[src/rtl/btn_event_if.sv]
// Button event bus: debounced level in, registered event pulses and debug state out.
// The release pulse is named release_o because "release" is a reserved word.
interface btn_event_if;
    logic       btn_ok_i;
    logic       press_o;
    logic       release_o;
    logic       click_o;
    logic       double_click_o;
    logic       long_press_o;
    logic [2:0] state_o;

    modport slave (
        input  btn_ok_i,
        output press_o,
        output release_o,
        output click_o,
        output double_click_o,
        output long_press_o,
        output state_o
    );

    modport master (
        output btn_ok_i,
        input  press_o,
        input  release_o,
        input  click_o,
        input  double_click_o,
        input  long_press_o,
        input  state_o
    );
endinterface

[src/rtl/btn_event.sv]
// Classifies a debounced button level into press/release/click/double-click/long-press pulses.
//
// state          | meaning
// IDLE           | button up, nothing pending
// PRESSED        | first press in progress, counting hold time
// LONG_HELD      | long press already reported, waiting for release
// WAIT_SECOND    | short press released, timing the double-click window
// SECOND_PRESSED | second press of a double click in progress
module btn_event #(
    parameter int CNT_W         = 27,
    parameter int LONG_CYCLES   = 100_000_000,
    parameter int DCLICK_CYCLES = 30_000_000
) (
    input  logic        clk,
    input  logic        rst_n,
    btn_event_if.slave  bus
);

    typedef enum logic [2:0] {
        IDLE           = 3'd0,
        PRESSED        = 3'd1,
        LONG_HELD      = 3'd2,
        WAIT_SECOND    = 3'd3,
        SECOND_PRESSED = 3'd4
    } state_e;

    localparam logic [CNT_W-1:0] LONG_LAST   = CNT_W'(LONG_CYCLES - 1);
    localparam logic [CNT_W-1:0] DCLICK_LAST = CNT_W'(DCLICK_CYCLES - 1);

    state_e             state_q, state_d;
    logic [CNT_W-1:0]   cnt_q, cnt_d;
    logic [CNT_W-1:0]   cnt_inc;
    logic               btn_q;
    logic               rise, fall;
    logic               press_q, press_d;
    logic               release_q, release_d;
    logic               click_q, click_d;
    logic               dclick_q, dclick_d;
    logic               long_q, long_d;

    assign rise = bus.btn_ok_i & ~btn_q;
    assign fall = ~bus.btn_ok_i & btn_q;

    // Saturating increment: the counter holds at all-ones instead of wrapping.
    assign cnt_inc = (cnt_q == '1) ? cnt_q : cnt_q + CNT_W'(1);

    always_comb begin
        state_d   = state_q;
        cnt_d     = cnt_q;
        press_d   = 1'b0;
        release_d = 1'b0;
        click_d   = 1'b0;
        dclick_d  = 1'b0;
        long_d    = 1'b0;

        case (state_q)
            IDLE: begin
                if (rise) begin
                    press_d = 1'b1;
                    cnt_d   = '0;
                    state_d = PRESSED;
                end
            end

            PRESSED: begin
                if (fall) begin
                    release_d = 1'b1;
                    cnt_d     = '0;
                    state_d   = WAIT_SECOND;
                end else if (bus.btn_ok_i && cnt_q == LONG_LAST) begin
                    long_d  = 1'b1;
                    cnt_d   = '0;
                    state_d = LONG_HELD;
                end else if (bus.btn_ok_i) begin
                    cnt_d = cnt_inc;
                end
            end

            LONG_HELD: begin
                if (fall) begin
                    release_d = 1'b1;
                    cnt_d     = '0;
                    state_d   = IDLE;
                end
            end

            // A rise on the timeout cycle still counts as the second press.
            WAIT_SECOND: begin
                if (rise) begin
                    press_d = 1'b1;
                    cnt_d   = '0;
                    state_d = SECOND_PRESSED;
                end else if (cnt_q == DCLICK_LAST) begin
                    click_d = 1'b1;
                    cnt_d   = '0;
                    state_d = IDLE;
                end else begin
                    cnt_d = cnt_inc;
                end
            end

            SECOND_PRESSED: begin
                if (fall) begin
                    release_d = 1'b1;
                    dclick_d  = 1'b1;
                    cnt_d     = '0;
                    state_d   = IDLE;
                end else if (bus.btn_ok_i && cnt_q == LONG_LAST) begin
                    long_d  = 1'b1;
                    cnt_d   = '0;
                    state_d = LONG_HELD;
                end else if (bus.btn_ok_i) begin
                    cnt_d = cnt_inc;
                end
            end

            default: begin
                cnt_d   = '0;
                state_d = IDLE;
            end
        endcase
    end

    always_ff @(posedge clk) begin
        if (!rst_n) begin
            state_q   <= IDLE;
            cnt_q     <= '0;
            btn_q     <= 1'b0;
            press_q   <= 1'b0;
            release_q <= 1'b0;
            click_q   <= 1'b0;
            dclick_q  <= 1'b0;
            long_q    <= 1'b0;
        end else begin
            state_q   <= state_d;
            cnt_q     <= cnt_d;
            btn_q     <= bus.btn_ok_i;
            press_q   <= press_d;
            release_q <= release_d;
            click_q   <= click_d;
            dclick_q  <= dclick_d;
            long_q    <= long_d;
        end
    end

    assign bus.press_o        = press_q;
    assign bus.release_o      = release_q;
    assign bus.click_o        = click_q;
    assign bus.double_click_o = dclick_q;
    assign bus.long_press_o   = long_q;
    assign bus.state_o        = state_q;

endmodule

[src/flat_wrapper.sv]
// flat-port wrapper written by rule: the top's interface ports become plain ports
module btn_event_flat 
#(
    parameter int CNT_W         = 27,
    parameter int LONG_CYCLES   = 100_000_000,
    parameter int DCLICK_CYCLES = 30_000_000
)
  (clk, rst_n, bus_btn_ok_i, bus_press_o, bus_release_o, bus_click_o, bus_double_click_o, bus_long_press_o, bus_state_o);
  btn_event_if bus_i ();
  input  logic clk;
  input  logic rst_n;
  input wire logic [$bits(bus_i.btn_ok_i)-1:0] bus_btn_ok_i;
  output wire logic [$bits(bus_i.press_o)-1:0] bus_press_o;
  output wire logic [$bits(bus_i.release_o)-1:0] bus_release_o;
  output wire logic [$bits(bus_i.click_o)-1:0] bus_click_o;
  output wire logic [$bits(bus_i.double_click_o)-1:0] bus_double_click_o;
  output wire logic [$bits(bus_i.long_press_o)-1:0] bus_long_press_o;
  output wire logic [$bits(bus_i.state_o)-1:0] bus_state_o;
  assign bus_i.btn_ok_i = bus_btn_ok_i;
  assign bus_press_o = bus_i.press_o;
  assign bus_release_o = bus_i.release_o;
  assign bus_click_o = bus_i.click_o;
  assign bus_double_click_o = bus_i.double_click_o;
  assign bus_long_press_o = bus_i.long_press_o;
  assign bus_state_o = bus_i.state_o;
  btn_event #(.CNT_W(CNT_W), .LONG_CYCLES(LONG_CYCLES), .DCLICK_CYCLES(DCLICK_CYCLES)) u_core (.clk(clk), .rst_n(rst_n), .bus(bus_i));
endmodule
[config.mk]
export PLATFORM = ihp-sg13g2
export DESIGN_NAME = btn_event_flat
export DESIGN_NICKNAME = d
export VERILOG_FILES = /design/src/rtl/btn_event_if.sv /design/src/rtl/btn_event.sv /design/src/flat_wrapper.sv
export SDC_FILE = /design/constraint.sdc
export NUM_CORES = 1
export LEC_CHECK = 0
export BUFFER_PORTS_ARGS = -buffer_cell sg13g2_buf_2
export CAP_MARGIN = 40
export CORE_UTILIZATION = 55
export CTS_CLUSTER_DIAMETER = 120
export DETAILED_ROUTE_END_ITERATION = 10
export PLACE_DENSITY_LB_ADDON = 0.25
export SETUP_SLACK_MARGIN = 0.3
export SLEW_MARGIN = 40
export SYNTH_ARGS = -nofsm -noshare
export SYNTH_HDL_FRONTEND = slang
export SYNTH_SLANG_ARGS = --single-unit
[constraint.sdc]
create_clock -name clk -period 1.7 [get_ports clk]
set_input_delay 0 -clock clk [delete_from_list [all_inputs] [get_ports clk]]
set_output_delay 0 -clock clk [all_outputs]
set_load 0.1 [all_outputs]
# Word level (Yosys, flattened, before mapping)
# Cells that the tools add are included.
# totals
out_inout_bits	8
ff_bits	36
input_bits	3
word_cells	60
# op_classes
add_sub_neg	1
n_eq_ne	11
reduce_logical	12
mux	21
bitwise_logic	7
# ops
operator	count
$mux W27	8
$pmux W27 S4	1
$eq A27 B27 Y1 const B	2
$add A27 B1 Y27 const B	1
$eq A27 B25 Y1 const B	1
$mux W3	7
$pmux W3 S5	1
$reduce_or A3 Y1	3
$eq A3 B2 Y1 const B	2
$reduce_and A2 Y1	3
$reduce_and A3 Y1	2
$not A1 Y1	5
$mux W1	4
$ne A2 B1 Y1 const B	2
$ne A4 B1 Y1 const B	1
$reduce_or A2 Y1	2
$eq A3 B1 Y1 const B	1
$eq A3 B3 Y1 const B	1
$logic_not A3 Y1	1
$ne A3 B1 Y1 const B	1
$and A1 B1 Y1	2
$logic_and A1 B1 Y1	1

# Depth between registers and ports, before layout
# Gate-level depths: netlist of run 1.
# logic_depth
word_depth	6
depth_mapped	8

# Worst setup path after synthesis of run 1
# No wires, ideal clock.
# synth_timing
path_type	reg-to-reg
startpoint	register u_core.state_q[0], in the netlist u_core.bus.state_o[0]
endpoint	register u_core.cnt_q[22]
path_buffers	1
path_stages_with_launch	8
setup_ns	0.116
path_slack_ns	0.165
arrival_ns	1.419
required_ns	1.584
synth_period_minus_slack_ns	1.535
cell_sequence	dfrbpq_1 > nor2b_1 > and3_1 > and2_1 > a22oi_1 > buf_8 > o21ai_1 > and2_1
# synth_via
elab_chain_cells	4
word_cells_on_any_way	11
# synth_lines
element	line_no	source
start: declaration	btn_event.sv:30	state_e state_q, state_d;
start signal: assignment	btn_event.sv:135	state_q <= state_d;
$eq A3 B1 Y1 / $eq A3 B3 Y1 (equally long branches)	btn_event.sv:56	case (state_q)
$reduce_or A2 Y1 (no source line)	-	
$ne A4 B1 Y1 (no source line)	-	
$reduce_and A3 Y1 (no source line)	-	
end signal: assignment	btn_event.sv:136	cnt_q <= cnt_d;
end: declaration	btn_event.sv:31	logic [CNT_W-1:0] cnt_q, cnt_d;
# Several ways; a longest one is shown, not always the timed one.
# A chain may end at the register's enable or synchronous reset.

# Worst setup path in the final report of run 1
# layout_timing
startpoint	register u_core.cnt_q[10]
endpoint	register u_core.cnt_q[24]
# layout_via
elab_chain_cells	6
word_cells_on_any_way	14
# layout_lines
element	line_no	source
$add A27 B1 Y27 / $eq A27 B27 Y1 (equally long branches)	btn_event.sv:45	assign cnt_inc = (cnt_q == '1) ? cnt_q : cnt_q + CNT_W'(1);
$mux W27	btn_event.sv:45	
$mux W27	btn_event.sv:74, btn_event.sv:112	
$mux W27	btn_event.sv:70	end else if (bus.btn_ok_i && cnt_q == LONG_LAST) begin
$mux W27	btn_event.sv:103	if (fall) begin
$pmux W27 S4	btn_event.sv:56	
# Several ways; a longest one is shown, not always the timed one. The select of a mux whose other input is x is not followed.

==> results.txt, run 1 <==
* Multiplexer area fraction after synthesis: 0%
* Path type of the worst setup path: flop to flop
- The number of antenna diodes in the final layout is 0.
* Maximum clock insertion buffer count: 2
- After synthesis, flip-flops and latches occupy 42.7% of the total area.
- Setup slack on the worst reg-to-reg path comes out at 0.27 ns.
* Clk slew on worst S/H paths: 0.04 ns
- Number of violations reported at the end of detailed-routing iteration 0: 183
* Unrepaired setup endpoints after global routing: yes
- The worst-case IR drop observed on VDD is 0.00311 V.
- RePlAce Congestion: 0.437
- After detailed routing, the number of vias per cell comes to 5.93.
* Antenna viol nets, final: 0
- Once the floorplan was initialized, standard cells occupied 57.7% of the core.
- Final critical delay including setup and external delays: 1.43 ns
* Non-Filler Cell Area, Final: 4990 um^2
* Count of inserted tapcells: 0
- Power per standard cell area: 343 nW/um^2
- The count of endpoints failing hold in the final timing report came to 0.
* Share of the synthesized area in compound gates (AO/OA/AOI/OAI): 20.5%
* Clock network latency to the later pin of the worst-skew pair: 0.23 ns
- The net count of the finished layout is 383.
- The initial antenna violation count is 0.
- Final count of pins violating max slew: 0
- Number of buffers inserted during clock tree synthesis: 9
- Summed over all layers, the routed wires come to 7.53 mm.
- The max-fanout violation count was 0.
- Num rows: 22
* Flops & latches, synth: 36
* Worst r2r src: u_core.cnt_q[10]
- Summed over all cells, the static leakage comes to 155 nW.
* Wire length per cell after detailed routing: 19.6 um
* GR Util All Layers: 7.28%
- Setup TNS: 0 ns
- Library cell occupying the most area in the post-synthesis netlist: dfrbpq_1
* Post-synth cell types: 28
- At the worst endpoint, the required time is 1.81 ns.
* Commonest register cell after synthesis: dfrbpq_1
- Die span in x: 122 um
- Hold path start: u_core.cnt_q[21]
- Ranking of synthesized cells by area: dfrbpq_1, o21ai_1, nor2_1
* Critical path origin: u_core.cnt_q[10]
- Die extent in y: 122 um
- Fraction of the cycle the final worst path needs: 84.3%
- Critical path capture point type: flop
- Final routed DRC violation total: 0
- Layout cell share with drive strength beyond 1: 13.0%
- STA puts the critical path data arrival time at 1.54 ns.
* Layout overhead on the synthesized area: 21.0%
- Cells fill 69.9% of the core in the end.
- Critical register-to-register path endpoint: u_core.cnt_q[24]
- Combinational family with the most area after synthesis: simple AND/OR/NAND/NOR gates
- CP startpoint kind: flop
- Reg2reg path depth: 8
* GRT Residual Overflow: 0
- Top achievable clock speed: 698 MHz
- The flow ran to the end, and the final reports show no timing, DRC or antenna violations.
- Final setup skew: 0.00880 ns
* Xor/xnor share of the synthesized area: 0.352%
- Slew at the pin closest to its max-slew limit: 0.253 ns
- Core box area: 7150 um^2
- The cell count after synthesis came out at 291.
- The first global-routing pass estimated 12.2 mm of wire.
- Of all nets on the critical path, the largest fanout is 6.
- Portion of synthesized cell area occupied by the leading cell type: 42.7%
- Total of max-cap violations: 0
- Counting every sink on the clock net gives 36.
- Summing every instance area after synthesis gives 4130 um^2.
* Root Buffer: buf_4
* Mean Syn Cell Area: 14.2 um^2
* Hold Path Class: flop to flop
- Headroom to the max-slew limit came out at 89.9%.
* Maximum number of pins on one net before global-route repair: 9
* Endpoints failing setup: 0
- Routed vias: 2283
* Instance area after placement: 4550 um^2
- The first TritonRoute pass finished after 4 iterations.
- Number of stages on the worst hold path: 2
- Number of buffers inserted by port buffering: 10
- Number of warning messages in the yosys log: 1
* I/O pin total: 11
- TritonCTS built the clock tree.
* Capture point of the critical path: u_core.cnt_q[24]
* Htree depth: 3
* Die area: 14800 um^2
- HPWL after detailed placement: 5.43 mm
- The via count of the first global-routing pass came to 2091.
- Area share of and/or/nand/nor cells after synthesis: 31.9%
==> worst min path at each step <==
| stage | endpoint |
|---|---|
| floorplan | u_core.btn_q |
| global route | u_core.cnt_q[21] |
| detailed placement | u_core.btn_q |
| CTS | u_core.cnt_q[21] |
| finish | u_core.cnt_q[21] |
| global placement | u_core.btn_q |
==> registers in the layout, indices dropped and copies added, names as in the netlist <==
register / cells
u_core.cnt_q: 27
u_core.bus.state_o: 3
u_core.btn_q: 1
u_core.bus.click_o: 1
u_core.bus.double_click_o: 1
u_core.bus.long_press_o: 1
u_core.bus.press_o: 1
u_core.bus.release_o: 1
==> cell usage after synthesis, types with 2 or more instances <==
cell	n
a21o_1	11
a21oi_1	18
a22oi_1	14
and2_1	16
and3_1	9
and4_1	7
buf_1	8
dfrbpq_1	36
inv_1	16
nand2_1	22
nand2b_1	10
nand3_1	16
nand3b_1	4
nand4_1	6
nor2_1	30
nor2b_1	6
nor3_1	4
nor4_1	5
o21ai_1	43
or4_1	2
==> kinds of logic after synthesis <==
| family | after synthesis |
|---|---|
| AO/OA/AOI/OAI | 86 |
| XOR/XNOR | 1 |
| other | 1 |
| AND/OR/NAND/NOR | 141 |
| buffers and inverters | 26 |
| flip-flops | 36 |
==> critical path: stages (launching register included) <==
cell and delay (ns):
dfrbpq_2 0.21, nor4_2 0.16, nand4_1 0.17, buf_1 0.10, nand3b_1 0.12, a22oi_1 0.16
buf_2 0.15, nor4_1 0.05, or4_1 0.19
==> stage by stage <==
step | instances | hold WS [ns] | worst slack (ns) | total power, mW
floorplan | 326 | 0.0865 | 0.304 | 1.25
global placement | 348 | 0.202 | 0.104 | 1.28
detailed placement | 348 | 0.201 | 0.0236 | 1.28
CTS | 378 | 0.302 | 0.304 | 1.71
global route | 385 | 0.313 | 0.186 | 1.77
finish | 385 | 0.300 | 0.267 | 1.71
==> per-layer routing <==
metal / track usage, % / up-vias / part of all wire, % / wire [um]
Metal5: 0 / - / 0 / 0
Metal4: 0 / 0 / 3.8 / 283
Metal3: 10.9 / 66 / 41 / 3120
Metal2: 19.2 / 1005 / 55 / 4130
Metal1: - / 1212 / - / -
==> area by class of cell <==
| type | instances | area, um^2 |
|---|---|---|
| multi-input combinational | 228 | 2220 |
| fill | 366 | 2150 |
| sequential | 36 | 1780 |
| timing repair buffer | 53 | 463 |
| tie | 36 | 261 |
| clock buffer | 12 | 152 |
| inverter | 16 | 87.1 |
| clock inverter | 4 | 21.8 |
==> power by group <==
| part | total (mW) | switching, mW | internal (mW) |
|---|---|---|---|
| Sequential | 1.16 | 0.00424 | 1.15 |
| Clock | 0.434 | 0.213 | 0.221 |
| Combinational | 0.122 | 0.0832 | 0.0385 |
| Total | 1.71 | 0.301 | 1.41 |
==> placed cells by master, fill, tap and decap left out, types with 2 or more instances in the layout <==
cell type	count
tiehi	36
and4_1	6
dlygate4sd3_1	2
and3_1	8
nor4_2	2
buf_1	35
buf_2	16
or4_1	2
and3_2	2
a21oi_2	4
buf_4	11
dfrbpq_1	26
nand4_1	6
nor4_1	3
and2_1	15
nor2_1	30
nor2b_1	6
dfrbpq_2	10
a22oi_1	14
nand2_1	22
inv_1	20
a21oi_1	14
nor3_1	4
nand3b_1	4
nand3_1	16
nand2b_1	10
a21o_1	11
o21ai_1	43
==> repair_timing <==
item	CTS	global route
setup buffers	12	7
pin swaps	6	10
endpoints found under the hold margin	4	0
hold buffers	2	0
setup endpoints to repair	24	28
resized for setup	5	17
gates cloned	0	0
No activity file was read; power rests on OpenSTA's default activity.
==> run 2: changes to the inputs <==
clock period = 1.3 ns   (was 1.7 ns; I/O delays follow)
==> run 2 against run 1 <==
  * The run now ends with negative setup slack unresolved
  * Global-route usage grew 1.5 points
  * Critical path depth stayed put
  * Clock power grew 28%
  * Clock-buffer cell count shrank 1
  * Register-to-register slack worse by 0.36 ns
  * Core utilization is 7.7 points higher
  * Routed wire length increased by 21%
  * Highest routed layer is now Metal5
  * Clock skew shrank 0.0012 ns
  * Non-clock buffer count is 46 higher
  * Hold slack lost 0.26 ns
==> results.txt, run 2 (synthesized netlist as in run 1, its figures left out) <==
* Die extent in y: 122 um
- After layout, the worst setup slack is -0.0918 ns.
* Maximum ir drop on the vdd rail: 0.00636 V
* Relative slew slack: 91.4%
- Tracing the worst setup path back leads to its startpoint at u_core.cnt_q[6].
- The filler cells instantiated in the layout total 309.
- Vias per Instance: 6.03
- Root Buffer: buf_4
- The first detailed-routing pass ran for 4 iterations.
- From synthesis to final layout, the design area changed by 34.4%.
* Core box area: 7150 um^2
- Via count of the first global-routing pass: 2404
* CP startpoint kind: flop
* Number of buffers inserted during clock tree synthesis: 9
- Final critical delay including setup and external delays: 1.39 ns
- Final setup skew: 0.00765 ns
* Die area: 14800 um^2
- For this block, the initial DRC count from the detailed router was 237.
- From left edge to right edge, the die measures 122 um.
* GR Util All Layers: 8.76%
- Entering global routing, the biggest net connects 9 pins.
- The analysis attributes to cell leakage a power of 134 nW.
- Switching power: 0.400 mW
* HPWL after detailed placement: 6.41 mm
* Wire length per cell after detailed routing: 21.1 um
* Most frequent standard cell in the layout excluding fill and tap cells: buf_1
* Core occupancy in the finished layout: 77.6%
- Following the worst setup path forward leads to its endpoint at u_core.cnt_q[24].
- At the worst endpoint, the arrival time is 1.51 ns.
- Final Hold Violating Endpoints: 0
- Input and output buffers added on the ports amount to 10.
* Register share of total power: 67.4%
* Critical register-to-register path endpoint: u_core.cnt_q[24]
- The critical path is of the flop to flop type.
* Antenna violations before repair: 0
- The multi-input combinational cells in the finished layout cover a total of 2300 um^2.
- Required time of the critical path: 1.42 ns
* CTS tree: built
* Clk slew on worst S/H paths: 0.04 ns
- Worst Setup Slack post-DPL: -0.0758 ns
* N_diodes: 0
- Along the worst path, the maximum fanout reaches 5.
- Placed cell count: 389
- Power per standard cell area: 406 nW/um^2
* Slew at the pin closest to its max-slew limit: 0.216 ns
* Layout Cells excl Fill: 430
- Violated checks: negative setup slack
* First-pass GRT wire length: 14.3 mm
- Critical path capture point type: flop
- The run finished, with violations left.
- Final wirelength: 9.08 mm
- Unrepaired setup endpoints after global routing: yes
* Register area: 1790 um^2
* Total power draw: 2.25 mW
- The count of nets left with antenna violations once routing finished came out at 0.
- Instance area after placement: 4920 um^2
- Non-Filler Cell Area, Final: 5540 um^2
* Num rows: 22
- Setup slack on the worst flop-to-flop path: -0.09 ns
- At the end of routability-driven placement, the weighted congestion stood at 0.436.
- The register with the most flip-flops in the layout has 27 of them.
- Top achievable clock speed: 719 MHz
* Initial Util: 57.7%
- The H-tree was split into 3 levels.
- The max-fanout violation count came to 0.
- Of the cells placed in the final design, the portion with a size suffix greater than 1 is 21.2%.
- More flip-flops sit in one register than any other, and that register is u_core.cnt_q.
- Setup violations remaining at the end of the flow were counted as 18.
- CTS saw 36 sinks.
* Clock network latency to the later pin of the worst-skew pair: 0.23 ns
- Routed vias: 2595
- Commonest cells after routing, fill and taps aside: buf_1, o21ai_1, tiehi, buf_2, nor2_1
- The share of total power dissipated in the clock network is 24.8%.
- Worst r2r src: u_core.cnt_q[6]
- The worst register-to-register path has a depth of 8.
* Power Internal: 1.85 mW
- After layout, the worst path uses 107% of the clock period.
- For this run, design rule violations remaining after detail routing come to 0.
* GRT Residual Overflow: 0
- Final count of pins violating max slew: 0
* Maximum clock insertion buffer count: 2
- Switching Fraction: 17.8%
- Count of inserted tapcells: 0
- Part of the total power dissipated in combinational logic: 7.8%
- Hold Path Class: input port to flop
- Total of max-cap violations: 0
* Final #Nets: 429
- I/O pin total: 11
run 2: cell count changes in the layout (fill, tap and decap cells not counted), sizes merged:
cell,delta
buf,+45
run 2: metal layers:
metal | vias to the layer above | wire, um | track usage [%]
Metal3 | 157 | 3380 | 11.5
Metal5 | - | 20 | 0.0753
Metal1 | 1307 | - | -
Metal2 | 1128 | 4920 | 25.0
Metal4 | 3 | 762 | 0.129
run 2: timing repair:
| action | in CTS | in global routing |
|---|---|---|
| hold endpoints to repair | 4 | 0 |
| gates resized for setup | 29 | 22 |
| hold buffers | 2 | 0 |
| gates cloned | 0 | 0 |
| endpoints found under the setup margin | 32 | 32 |
| setup buffers | 12 | 12 |
| pin swaps | 23 | 23 |
run 2: layout make-up:
class	instances	share of cell area [%]
repair buffers	99	17.0
multi-input cells	228	41.4
clock inverters	4	0.393
inverters	16	1.57
flip-flops and latches	36	32.3
tie cells	36	4.71
clock buffers	11	2.62
run 2: power groups by stage:
stage / sequential (mW) / combinational [mW] / clock (mW)
6_report: 1.52 / 0.176 / 0.557
5_1_grt: 1.52 / 0.194 / 0.617
4_1_cts: 1.52 / 0.161 / 0.566
3_5_place_dp: 1.53 / 0.154 / 0
3_3_place_gp: 1.53 / 0.151 / 0
2_1_floorplan: 1.55 / 0.0966 / 0
run 2: worst min-delay path by stage:
stage / start / to / slack (ns) / depth (start not counted)
6_report: bus_btn_ok_i / u_core.bus.press_o / 0.04 / 3
3_3_place_gp: bus_btn_ok_i / u_core.btn_q / 0.20 / 2
3_5_place_dp: bus_btn_ok_i / u_core.btn_q / 0.20 / 2
5_1_grt: bus_btn_ok_i / u_core.bus.press_o / 0.04 / 3
2_1_floorplan: bus_btn_ok_i / u_core.btn_q / 0.09 / 1
4_1_cts: bus_btn_ok_i / u_core.bus.press_o / 0.02 / 3
run 2: critical path: stages (launching register included):
cell and delay [ns]:
dfrbpq_2 0.20, buf_2 0.08, nand4_1 0.19, nor3_2 0.17, nand3b_1 0.14, a22oi_1 0.11
buf_2 0.14, nor2_1 0.05, or4_1 0.20
run 2: per-stage QoR:
stage,TNS [ns],hold WS (ns)
after floorplan,-0.274,0.0865
after global placement,-0.0115,0.198
after CTS,-0.0706,0.0179
after detailed placement,-0.685,0.203
after global routing,-2.49,0.0419
final,-0.746,0.0440
==> run 3: changes to the inputs <==
BUFFER_PORTS_ARGS = -buffer_cell sg13g2_buf_4   (was -buffer_cell sg13g2_buf_2)
CELL_PAD_IN_SITES_DETAIL_PLACEMENT = 1   (was default)
CELL_PAD_IN_SITES_GLOBAL_PLACEMENT = 2   (was default)
CORE_UTILIZATION = 40   (was 55)
clock period = 1.6 ns   (was 1.3 ns; I/O delays follow)
==> run 3 against run 2 <==
  * The flow now finishes without violations
  * Clock-buffer cell count up 1
  * Sequential share of layout area up 1.8 points
  * Core utilization down 24 points
  * Critical endpoint unchanged
  * Highest routed layer unchanged
==> results.txt, run 3 (synthesized netlist as in run 1, its figures left out) <==
- Result of the run: completed
- Total of max-cap violations: 0
- Routed vias: 2397
- Endpoints failing setup: 0
* Most frequent standard cell in the layout excluding fill and tap cells: buf_1
- The worst setup path is captured at a flop.
* First drt pass iteration count: 4
- Die span in x: 137 um
- Layout overhead on the synthesized area: 28.4%
- The count of buffers added on input and output ports is 10.
- Maximum number of pins on one net before global-route repair: 9
- Of the cells placed in the final design, the portion with a size suffix greater than 1 is 19.5%.
- Number of buffers inserted during clock tree synthesis: 9
- Die extent in y: 137 um
- Hold Path Class: flop to flop
- N_diodes: 0
- The initial antenna violation count came to 0.
- The flow inserted 0 tap cells.
- Timing would allow up to 690 MHz.
* Power per standard cell area: 347 nW/um^2
- Final count of pins violating max slew: 0
- Antenna viol nets, final: 0
- The worst-case IR drop observed on VDD is 0.00437 V.
- In this run the worst path has a maximum fanout of 6.
- Setup TNS: 0 ns
* RePlAce Congestion: 0.436
- Final wirelength: 9.34 mm
- Global routing used 7.11% of the available tracks across all layers.
- Critical register-to-register path endpoint: u_core.cnt_q[24]
* Number of flip-flops in the largest register: 27
* Final routed DRC violation total: 0
* Final critical delay including setup and external delays: 1.45 ns
- Reg2reg path depth: 8
- The clock passes through at most 2 buffers.
* Hold path start: u_core.cnt_q[21]
- After layout, the design draws a total of 1.84 mW.
- First-pass GRT wire length: 14.7 mm
- Fraction of the cycle the final worst path needs: 90.6%
* Num rows: 26
- For this block, the initial DRC count from the detailed router was 186.
* Path type of the worst setup path: flop to flop
* I/O pin total: 11
- After the last flow step, the layout net total stands at 403.
- Slew at the pin closest to its max-slew limit: 0.280 ns
* GRT Residual Overflow: 0
- The analysis attributes to cell leakage a power of 271 nW.
- Arrival time of the worst setup path: 1.56 ns
* Fillers: 729
- Required time of the critical path: 1.71 ns
- Final Hold Violating Endpoints: 0
- Worst min-delay path endpoint: u_core.cnt_q[21]
* CTS tree: built
* Final setup skew: 0.00891 ns
* Root Buffer: buf_4
- Clk slew on worst S/H paths: 0.05 ns
- Along the worst hold path, the cell count comes to 2.
- The top cell types in the final layout, fill and taps aside, are buf_1, o21ai_1, tiehi, nor2_1, dfrbpq_2.
* Largest register by flop count: u_core.cnt_q
- The worst setup path is launched from a flop.
- Vias per Instance: 5.92
- Area taken by multi-input logic gates: 2240 um^2
- The max-fanout violation count is 0.
- In this run the standard cell core region covers 9950 um^2.
- Setup slack on the worst flop-to-flop path: 0.15 ns
* Unrepaired setup endpoints after global routing: yes
- At the later pin of the worst-skew pair, clock insertion delay measures 0.23 ns.
- The floorplan step defined a die boundary enclosing 18600 um^2.
* Via count of the first global-routing pass: 2423
- Worst r2r src: u_core.cnt_q[10]
- For this design, the sink count on the clock tree is 36.
- Detailed placement ended at an HPWL of 6.43 mm.
* Wire length per cell after detailed routing: 23.1 um
- Register area: 1800 um^2
- Htree depth: 3
- The worst pin sits at a relative slew slack of 88.8%.
- Initial Util: 41.5%
==> run 3: changes by cell type in the layout (fill, tap and decap cells not counted), sizes merged <==
cell	change
dlygate4sd3	+1
buf	-26
==> run 3: timing repair <==
action / CTS / global route
pin swaps: 14 / 17
cloned: 0 / 0
hold buffers: 3 / 0
setup endpoints to repair: 27 / 31
gates resized for setup: 29 / 18
setup buffers: 17 / 19
endpoints found under the hold margin: 2 / 0
==> run 3: worst max-delay path, cell delays in order, from the launching register on <==
cell      delay [ns]
dfrbpq_2        0.20
nor4_2          0.14
nand4_1         0.20
buf_2           0.14
nand3b_1        0.15
a22oi_1         0.13
buf_2           0.13
nor4_1          0.05
or4_1           0.18
==> run 3: worst max path at each step <==
stage                startpoint               end  cells past startpoint
4_1_cts        u_core.cnt_q[25]  u_core.cnt_q[24]                      8
3_5_place_dp   u_core.cnt_q[10]  u_core.cnt_q[24]                      7
5_1_grt        u_core.cnt_q[10]  u_core.cnt_q[23]                      9
3_3_place_gp   u_core.cnt_q[10]  u_core.cnt_q[24]                      7
6_report       u_core.cnt_q[10]  u_core.cnt_q[24]                      8
2_1_floorplan   u_core.cnt_q[5]  u_core.cnt_q[24]                      6
==> run 3: area by class of cell <==
cell class	count	share of cell area, %
Clock buffer	12	2.88
Clock inverter	4	0.411
Inverter	16	1.64
Multi-Input combinational cell	228	42.3
Sequential cell	36	34.1
Tie cell	36	4.93
Timing Repair Buffer	73	13.7
==> run 3: layer usage <==
metal | wire, um | GRT usage, % | vias up | part of all wire (%)
Metal1 | - | - | 1250 | -
Metal2 | 5240 | 18.8 | 1108 | 56
Metal3 | 3830 | 10.6 | 37 | 41
Metal4 | 236 | 0 | 2 | 2.5
Metal5 | 33 | 0 | - | 0.35
==> run 3: power breakdown <==
part	internal (mW)	total [mW]	switching, mW
registers	1.23	1.23	0.00591
logic	0.0451	0.136	0.0905
clock network	0.235	0.470	0.235
==> run 3: stage by stage <==
stage | hold WS (ns) | cells | util, % | cell area, um^2 | setup WS [ns]
after global placement | 0.178 | 350 | 46.6 | 4640 | 0.150
after global routing | 0.347 | 405 | 53.2 | 5300 | 0.0888
final | 0.323 | 405 | 53.2 | 5300 | 0.150
after CTS | 0.323 | 386 | 50.9 | 5070 | 0.236
after floorplan | 0.0865 | 326 | - | 4410 | 0.245
after detailed placement | 0.177 | 350 | 46.6 | 4640 | 0.0982
